===== src/rtl/updown_counter_param.sv =====
// -----------------------------------------------------------------------------
// updown_counter_param
//
// Parametrised synchronous up/down counter with parallel load, count enable,
// wrap/saturate boundary mode and a registered terminal-count pulse.
//
// Parameters
//   WIDTH      counter width in bits (1..32)
//   MAX        top count value, modulus is MAX+1 (1 <= MAX <= 2**WIDTH-1)
//   RESET_VAL  value taken while reset is held (RESET_VAL <= MAX)
//
// Ports
//   clk       in   1      clock, all state changes on the rising edge
//   rst       in   1      asynchronous reset, active low
//   en        in   1      count enable
//   up        in   1      direction, 1 = up, 0 = down
//   sat       in   1      boundary mode, 0 = wrap, 1 = saturate
//   load      in   1      synchronous parallel load, highest priority
//   load_val  in   WIDTH  value to load, clamped to MAX
//   out       out  WIDTH  registered count value, always within 0..MAX
//   tc        out  1      registered terminal-count pulse
//   zero      out  1      combinational (out == 0)
// -----------------------------------------------------------------------------
module updown_counter_param #(
    parameter int              WIDTH     = 4,
    parameter longint unsigned MAX       = (64'd1 << WIDTH) - 64'd1,
    parameter longint unsigned RESET_VAL = 64'd0
) (
    input  logic             clk,
    input  logic             rst,
    input  logic             en,
    input  logic             up,
    input  logic             sat,
    input  logic             load,
    input  logic [WIDTH-1:0] load_val,
    output logic [WIDTH-1:0] out,
    output logic             tc,
    output logic             zero
);

    // Parameters are carried as 64-bit values so the default MAX stays exact
    // for WIDTH=32; the counter itself only ever works in WIDTH bits.
    localparam logic [WIDTH-1:0] TOP   = MAX[WIDTH-1:0];
    localparam logic [WIDTH-1:0] START = RESET_VAL[WIDTH-1:0];

    // Loaded values above the modulus are pulled back to TOP so the count can
    // never sit in the unreachable encodings above MAX.
    function automatic logic [WIDTH-1:0] clamp(input logic [WIDTH-1:0] v);
        return (v > TOP) ? TOP : v;
    endfunction

    logic [WIDTH-1:0] next_out;
    logic             next_tc;

    always_comb begin
        next_out = out;
        next_tc  = 1'b0;
        if (load) begin
            next_out = clamp(load_val);
        end else if (en) begin
            if (up) begin
                if (out == TOP) begin
                    // Boundary event: wrap to 0 or hold at TOP, pulse either way.
                    next_out = sat ? TOP : '0;
                    next_tc  = 1'b1;
                end else begin
                    next_out = out + 1'b1;
                end
            end else begin
                if (out == '0) begin
                    next_out = sat ? '0 : TOP;
                    next_tc  = 1'b1;
                end else begin
                    next_out = out - 1'b1;
                end
            end
        end
    end

    always_ff @(posedge clk or negedge rst) begin
        if (!rst) begin
            out <= START;
            tc  <= 1'b0;
        end else begin
            out <= next_out;
            tc  <= next_tc;
        end
    end

    assign zero = (out == '0);

endmodule


===== config.mk =====
export PLATFORM = ihp-sg13g2
export DESIGN_NAME = updown_counter_param
export DESIGN_NICKNAME = d
export VERILOG_FILES = /design/src/rtl/updown_counter_param.sv
export SDC_FILE = /design/constraint.sdc
export NUM_CORES = 1
export LEC_CHECK = 0
export BUFFER_PORTS_ARGS = -buffer_cell sg13g2_buf_1
export CAP_MARGIN = 10
export CELL_PAD_IN_SITES_DETAIL_PLACEMENT = 0
export CELL_PAD_IN_SITES_GLOBAL_PLACEMENT = 1
export CORE_AREA = 35 35 98 101
export DETAILED_ROUTE_END_ITERATION = 10
export DIE_AREA = 0 0 133 136
export GPL_TIMING_DRIVEN = 0
export PLACE_DENSITY_LB_ADDON = 0.12
export SYNTH_ARGS = -nofsm -noshare
export SYNTH_HDL_FRONTEND = slang
export SYNTH_SLANG_ARGS = --single-unit

===== constraint.sdc =====
create_clock -name clk -period 1.55 [get_ports clk]
set_clock_uncertainty 0.15 [all_clocks]
set_input_delay 0 -clock clk [delete_from_list [all_inputs] [get_ports clk]]
set_output_delay 0 -clock clk [all_outputs]
set_load 0.02 [all_outputs]

==> impl_metrics.ini, run 1 <==
[drt]
detail_route.wl_per_cell_um = 25.0
wl_um = 2300
firstDrtPassIters = 4
drc = 0
postRouteAntennaNets = 0
vias = 496
drtIter0Drc = 13
viasPerCell = 5.39

[layout]
instances_no_fill = 92
drive_above_1_share = 0.0978
design_area_um2 = 1080
postLayoutCoreUtil = 0.284
syn2layout_area_growth_pct = 37.4
antenna_cells = 0
layout.nets = 103
fillers = 289

[pwr]
ir_worst_vdd_mv = 1.03
power.density_nw_per_um2 = 352
leakage_nw = 170

[sta]
worst_pin_slew_ns = 0.178
post-route-period-util = 0.904
drv_fanout = 0
setup_tns_ns = 0
min_period_ns = 1.40
slew_headroom = 0.929
timing.final.ws_setup_ns = 0.148
hold_viol = 0
rsz0062_at_grt = false
finalMaxSlewViolations = 0
finalSetupViolCount = 0
fmax_ghz = 0.713

[grt]
grt.metal2_usage = 0.0406
metal4_usage = 0
grt-busiest-layer = Metal2
antenna_found_initial = 0
grt_pass1_vias = 556
grt_usage = 0.0185
grt_util_metal3 = 0.0340
gr-total-overflow = 0
grt_max_degree = 9
grt_pass1_wl_um = 3660

[placement]
place_ws_ns = 0.263
place_area_um2 = 916
dp_hpwl_um = 1920
port_buffers = 13
placed_cells = 80
place.gp.congestion = 0.477

[critical_path]
worstPathRequired_ns = 1.42
r2r_cells = 7
start_kind = register
worstSetupPathType = reg2reg
reg2reg_to = out[1]
r2r_start = out[1]
crit_fanout = 8
crit_path_end = out[1]
cp-end-kind = register
cp.arrival_ns = 1.27
regToRegSetupSlack_ns = 0.15
startpoint = out[1]

[synthesis]
ys_warn_count = 1
syn_inst = 62
synth_top_flop_cell = dfrbpq_1
yosys_register_bits = 5
syn-cell-area_um2 = 786
ys_types = 20
synth_top_area_frac = 0.312
ys_top_cells_by_area = dfrbpq_1 31%, o21ai_1 8.1%, inv_1 6.2%, nand3_1 5.8%, a221oi_1 5.5%
synth_top_area_cell = dfrbpq_1
synth.avg_cell_area_um2 = 12.7
syn-num-nets = 72
yosysSeqAreaShare = 0.312

[die]
dieHeight_um = 136
ios = 16
n_tap_cell = 0
rows = 16
start_util = 0.207
fp.dieArea_um2 = 18100
core_area_um2 = 3800
die_x_um = 133

[status]
status = finished clean

[clock_network]
root_buffer = buf_2
clk_pin_slew_worst_paths_ns = 0.04
numCtsBuffers = 3
ctsHoldBuffers = 8
clock_latency_ns = 0.14
cts_tree = done
clockBufferDepth = 2
post_cts_resized = 0
clock-sinks = 5
cts_setup_buffers = 0
cts.htree.levels = 1

[min_path]
hold_path_class = in2reg
holdPathStages = 4

[run]
cap_violations = 0
## flip-flops by register name, summed over array words and instances (netlist names)
signal / flops
out: 4
tc: 1
## cells in the final DEF (no fill, tap or decap), types with 4 or more instances in the layout
master	Yosys	final
nor2b_1	4	4
buf_1	2	20
dlygate4sd3_1	0	8
dfrbpq_1	5	5
nand3_1	5	5
o21ai_1	7	7
a21oi_1	4	4
inv_1	9	10
nand2_1	4	4
buf_2	2	5
## where the power goes
group | switching [mW] | total (mW) | internal, mW
Combinational | 0.0601 | 0.111 | 0.0510
Clock | 0.0337 | 0.0737 | 0.0399
Sequential | 0.00941 | 0.195 | 0.185
Total | 0.103 | 0.380 | 0.276
## per-stage QoR
step / power [mW] / hold slack, ns
3_5_place_dp: 0.296 / 0.0376
3_3_place_gp: 0.294 / 0.0326
6_report: 0.380 / 0.0559
4_1_cts: 0.383 / 0.0629
2_1_floorplan: 0.260 / -0.0530
5_1_grt: 0.403 / 0.0779
## final cells by class
type | count | area, um2 | share of cell area
timing repair buffer | 26 | 261 | 0.242
clock buffer | 3 | 27.2 | 0.0252
sequential | 5 | 245 | 0.227
inverter | 9 | 49.0 | 0.0454
buffer | 5 | 56.2 | 0.0521
clock inverter | 1 | 5.44 | 0.00504
multi-input combinational | 43 | 435 | 0.403
## how the worst min path moves through the flow
stage / startpoint / to / slack (ns)
global route: sat / out[1] / 0.08
floorplan: rst / out[0] / -0.05
finish: sat / out[1] / 0.06
CTS: sat / out[1] / 0.06
global placement: load_val[0] / out[0] / 0.03
detailed placement: load_val[2] / out[2] / 0.04
## critical path, cell delays in order, from the launching register on
cell and delay, ns:
dfrbpq_1 0.21, buf_2 0.10, buf_1 0.16, inv_1 0.08, nor3_1 0.11, a21oi_1 0.05
dlygate4sd3_1 0.39, o21ai_1 0.04
## synthesized netlist by cell type, types with 2 or more instances
| cell type | n |
|---|---|
| nor2_1 | 2 |
| buf_1 | 2 |
| nand2b_1 | 2 |
| a22oi_1 | 3 |
| o21ai_1 | 7 |
| nor2b_1 | 4 |
| inv_1 | 9 |
| and4_2 | 2 |
| nand2_1 | 4 |
| a21oi_1 | 4 |
| nand3_1 | 5 |
| a221oi_1 | 3 |
| buf_2 | 2 |
| nor3_1 | 3 |
| dfrbpq_1 | 5 |
## metal layers
layer   routed length, um  vias to the layer above
Metal4                  5                        0
Metal5                  0                        -
Metal3               1150                        2
Metal1                  -                      282
Metal2               1140                      212
## kinds of logic after synthesis
family,Yosys count,share of synthesized area
compound gates,17,0.224
flops,5,0.312
xor+xnor,1,0.0185
buf+inv,14,0.134
simple gates,25,0.312
(Power assumes the default switching activity.)
==> run 2, diff against run 1 <==
--- a/config.mk
+++ b/config.mk
@@ -5,13 +5,13 @@
 export SDC_FILE = /design/constraint.sdc
 export NUM_CORES = 1
 export LEC_CHECK = 0
-export BUFFER_PORTS_ARGS = -buffer_cell sg13g2_buf_1
 export CAP_MARGIN = 10
 export CELL_PAD_IN_SITES_DETAIL_PLACEMENT = 0
 export CELL_PAD_IN_SITES_GLOBAL_PLACEMENT = 1
-export CORE_AREA = 35 35 98 101
+export CORE_AREA = 30 30 93 96
 export DETAILED_ROUTE_END_ITERATION = 10
-export DIE_AREA = 0 0 133 136
+export DIE_AREA = 0 0 123 126
+export DONT_BUFFER_PORTS = 1
 export GPL_TIMING_DRIVEN = 0
 export PLACE_DENSITY_LB_ADDON = 0.12
 export SYNTH_ARGS = -nofsm -noshare
==> run 2 against run 1 <==
Cell count fell by 12%. Critical path type unchanged. Largest cell class unchanged. Sequential share of layout area rose by 1.9 points. Clock power fell by 5.7%. Routed wire length fell by 3.9%. Largest power group unchanged. Sequential cell count did not move. Sequential power rose by 6%. Non-clock buffer count fell by 11. Register-to-register slack got worse by 0.05 ns.
==> impl_metrics.ini, run 2 (synthesis gave the netlist of run 1 again) <==
[placement]
place_ws_ns = -0.0179
place_area_um2 = 822
port_buffers = 0
placed_cells = 67
dp_hpwl_um = 1840
place.gp.congestion = 0.477

[critical_path]
start_kind = register
r2r_cells = 6
cp-end-kind = register
cp.arrival_ns = 1.30
worstSetupPathType = reg2reg
crit_fanout = 8
worstPathRequired_ns = 1.40

[layout]
instances_no_fill = 81
drive_above_1_share = 0.136
largest-register = out
final_common_cell = inv_1
syn2layout_area_growth_pct = 27.7
top_regs = out: 4 flops, tc: 1 flops
most-common-layout-cells = 10 x inv_1, 8 x buf_1, 8 x dlygate4sd3_1, 7 x o21ai_1, 6 x buf_2
antenna_cells = 0
largest_reg_flops = 4
layout.nets = 92
design_area_um2 = 1000

[pwr]
ir_worst_vdd_mv = 2.23
power_mw = 0.367
power.density_nw_per_um2 = 365
leakage_nw = 191

[drt]
vias = 474
postRouteAntennaNets = 0
firstDrtPassIters = 4
viasPerCell = 5.85
detail_route.wl_per_cell_um = 27.3
drc = 0
wl_um = 2210
drtIter0Drc = 4

[sta]
drv_fanout = 0
min_period_ns = 1.45
worst_pin_slew_ns = 0.350
finalSetupViolCount = 0
post-route-period-util = 0.936
hold_viol = 0
timing.final.ws_setup_ns = 0.0990
finalMaxSlewViolations = 0
rsz0062_at_grt = false
slew_headroom = 0.860
fmax_ghz = 0.689

[die]
rows = 17
n_tap_cell = 0
core_area_um2 = 4010
fp.dieArea_um2 = 15500
die_x_um = 123
dieHeight_um = 126
start_util = 0.196
ios = 16

[run]
cap_violations = 0

[clock_network]
clock-sinks = 5
numCtsBuffers = 3
cts_tree = done
root_buffer = buf_2
clock_latency_ns = 0.14
cts.htree.levels = 1
clk_pin_slew_worst_paths_ns = 0.03
clockBufferDepth = 2

[grt]
grt_pass1_wl_um = 3410
grt_pass1_vias = 504
antenna_found_initial = 0
gr-total-overflow = 0
grt_usage = 0.0199
grt_max_degree = 9

[min_path]
hold_path_class = in2reg
holdPathStages = 4

[status]
status = finished clean
==> run 2: power by group <==
group | switching, mW | internal (mW)
Combinational | 0.0468 | 0.0446
Clock | 0.0295 | 0.0398
Sequential | 0.0191 | 0.187
==> run 2: metrics by stage <==
stage / utilization / setup TNS (ns) / hold WS [ns]
CTS: 0.248 / 0 / 0.0267
floorplan: - / 0 / -0.0530
detailed placement: 0.205 / -0.0179 / -0.0493
global placement: 0.196 / 0 / -0.0498
global route: 0.250 / 0 / 0.0515
finish: 0.250 / 0 / 0.0213
==> run 2: what timing repair did <==
| item | in CTS | in global routing |
|---|---|---|
| hold endpoints to repair | 10 | 0 |
| pin swaps | 2 | 2 |
| setup buffers | 1 | 1 |
| gates resized for setup | 1 | 1 |
| hold buffers | 8 | 0 |
| setup endpoints to repair | 1 | 1 |
==> run 2: worst max-delay path, cell delays in order (launching register included) <==
cell      delay (ns)
dfrbpq_2        0.22
buf_8           0.09
buf_2           0.11
nor4_2          0.31
and2_1          0.18
a221oi_1        0.10
a221oi_1        0.15
==> run 2: routing by layer <==
| layer | share of wire | global-route usage | routed length (um) |
|---|---|---|---|
| Metal2 | 0.56 | 0.0517 | 1240 |
| Metal5 | 0 | 0 | 0 |
| Metal3 | 0.44 | 0.0306 | 969 |
| Metal4 | 0 | 0 | 0 |
==> run 2: worst paths after layout <==
check	to	slack (ns)	start
setup / recovery	out[3]	0.1	out[2]
hold / removal	out[2]	0.02	sat
setup reg to reg	out[3]	0.1	out[2]
hold reg to reg	out[2]	0.32	out[2]
max in group asynchronous	out[0]	0.94	rst
min in group asynchronous	out[2]	0.29	rst
==> run 2: layout make-up <==
cell class / count / area, um2
clock buffers: 3 / 27.2
repair buffers: 15 / 183
plain buffers: 5 / 56.2
clock inverters: 1 / 5.44
fillers: 292 / 3010
flip-flops and latches: 5 / 247
inverters: 9 / 49.0
multi-input cells: 43 / 435
==> run 3, diff against run 2 <==
--- a/config.mk
+++ b/config.mk
@@ -8,12 +8,13 @@
 export CAP_MARGIN = 10
 export CELL_PAD_IN_SITES_DETAIL_PLACEMENT = 0
 export CELL_PAD_IN_SITES_GLOBAL_PLACEMENT = 1
-export CORE_AREA = 30 30 93 96
+export CORE_AREA = 24 24 87 90
 export DETAILED_ROUTE_END_ITERATION = 10
-export DIE_AREA = 0 0 123 126
+export DIE_AREA = 0 0 111 114
 export DONT_BUFFER_PORTS = 1
 export GPL_TIMING_DRIVEN = 0
 export PLACE_DENSITY_LB_ADDON = 0.12
+export RECOVER_POWER = 50
 export SYNTH_ARGS = -nofsm -noshare
 export SYNTH_HDL_FRONTEND = slang
 export SYNTH_SLANG_ARGS = --single-unit
==> run 3 against run 2 <==
Cell area is 0.72% lower. Largest power group unchanged. Cell count down 1.2%. Register-to-register slack improved by 0.03 ns. Setup slack improved by 0.030 ns. Via count fell by 1.7%. Non-clock buffer count is 1 lower. Worst hold slack improved by 0.012 ns. Routed wire length down 5.0%. Utilization grew 1.2 points. Sequential power about the same. Critical path depth did not move.
==> impl_metrics.ini, run 3 (synthesis gave the netlist of run 1 again) <==
[status]
status = finished clean

[grt]
gr-total-overflow = 0
grt_pass1_wl_um = 3410
grt_max_degree = 9
antenna_found_initial = 0
grt_usage = 0.0259
grt_pass1_vias = 503

[critical_path]
cp-end-kind = register
worstPathRequired_ns = 1.39
start_kind = register
crit_fanout = 8
crit_path_end = out[3]
startpoint = out[2]
regToRegSetupSlack_ns = 0.13
critPathMostFrequentCell = a221oi_1
r2r_cells = 6
r2r_start = out[2]
cp.arrival_ns = 1.27
crit_path_top_delay_cell = nor4_2
worstSetupPathType = reg2reg
reg2reg_to = out[3]
critPathMaxStageDelay_ns = 0.31
path_cells = buf_8, buf_2, nor4_2, and2_1, a221oi_1, a221oi_1

[drt]
vias = 466
firstDrtPassIters = 4
postRouteAntennaNets = 0
wl_metal4_um = 0
detail_route.wl_per_cell_um = 26.2
viasPerCell = 5.83
wl_metal3_um = 1030
drc = 0
metal2Wirelength_um = 1070
wl_um = 2100
drtIter0Drc = 41

[layout]
fillers = 280
layout.nets = 91
instances_no_fill = 80
drive_above_1_share = 0.138
largest-register = out
final_common_cell = inv_1
top_regs = out: 4 flops, tc: 1 flops
most-common-layout-cells = 10 x inv_1, 8 x dlygate4sd3_1, 7 x o21ai_1, 7 x buf_1, 6 x buf_2
largest_reg_flops = 4
antenna_cells = 0
syn2layout_area_growth_pct = 26.8

[sta]
finalSetupViolCount = 0
slew_headroom = 0.862
min_period_ns = 1.42
worst_pin_slew_ns = 0.345
timing.final.ws_setup_ns = 0.129
drv_fanout = 0
hold_viol = 0
fmax_ghz = 0.704
rsz0062_at_grt = false
finalMaxSlewViolations = 0
post-route-period-util = 0.917

[die]
die_x_um = 111
fp.dieArea_um2 = 12700
core_area_um2 = 3800
ios = 16
dieHeight_um = 114
start_util = 0.207
n_tap_cell = 0
rows = 16

[pwr]
ir_worst_vdd_mv = 0.891
power_mw = 0.368
leakage_nw = 178
power.density_nw_per_um2 = 369

[clock_network]
clock-sinks = 5
cts.htree.levels = 1
clock_latency_ns = 0.14
cts_tree = done
numCtsBuffers = 3
clk_pin_slew_worst_paths_ns = 0.03
root_buffer = buf_2
clockBufferDepth = 2

[placement]
placed_cells = 67
place.gp.congestion = 0.498
port_buffers = 0
dp_hpwl_um = 1710
place_ws_ns = -0.00154

[min_path]
hold_path_class = in2reg

[run]
cap_violations = 0
run 3: cell types whose count changed in the layout (fill, tap and decap cells not counted):
cell	change
buf_1	-1
run 3: cell type report:
type | count | area, um2 | share of cell area
multi-input cells | 43 | 435 | 0.437
flip-flops and latches | 5 | 247 | 0.248
repair buffers | 14 | 176 | 0.177
plain buffers | 5 | 56.2 | 0.0565
inverters | 9 | 49.0 | 0.0492
clock buffers | 3 | 27.2 | 0.0273
clock inverters | 1 | 5.44 | 0.00546
run 3: through the flow:
step,hold slack (ns),TNS [ns],utilization,instance area (um2)
final,0.0333,0,0.262,996
after global routing,0.0700,0,0.262,996
after CTS,0.0253,0,0.261,994
after detailed placement,-0.0494,-0.00154,0.216,822
after global placement,-0.0499,0,0.207,786
after floorplan,-0.0530,0,-,786
run 3: how the worst min path moves through the flow:
stage	start	end	slack (ns)	cells past startpoint
after floorplan	rst	out[0]	-0.05	0
after CTS	sat	out[1]	0.03	4
after global routing	sat	out[1]	0.07	4
after detailed placement	rst	tc	-0.05	0
after global placement	rst	tc	-0.05	0
final	sat	out[1]	0.03	4
run 3: where the power goes:
| part | switching (mW) | internal, mW | total [mW] |
|---|---|---|---|
| clock | 0.0299 | 0.0398 | 0.0699 |
| combinational | 0.0481 | 0.0444 | 0.0926 |
| sequential | 0.0190 | 0.187 | 0.206 |
run 3: metal layers:
metal   vias up  global-route usage  part of all wire
Metal5        -                   0                 0
Metal4        0                   0                 0
Metal3        0              0.0440              0.49
Metal2      210              0.0617              0.51
Metal1      256                   -                 -
run 3: critical path, delay by kind of cell (launching register included):
family | cells | cell delay [ns]
AND/OR/NAND/NOR | 2 | 0.48
AO/OA/AOI/OAI | 2 | 0.22
buffers and inverters | 2 | 0.20
flip-flops | 1 | 0.22
run 3: repair_timing:
item	4_1_cts	5_1_grt
pin swaps	2	3
hold buffers	8	0
endpoints found under the hold margin	10	0
setup endpoints to repair	1	2
setup buffers	1	0
resized for setup	1	1
cloned	0	0
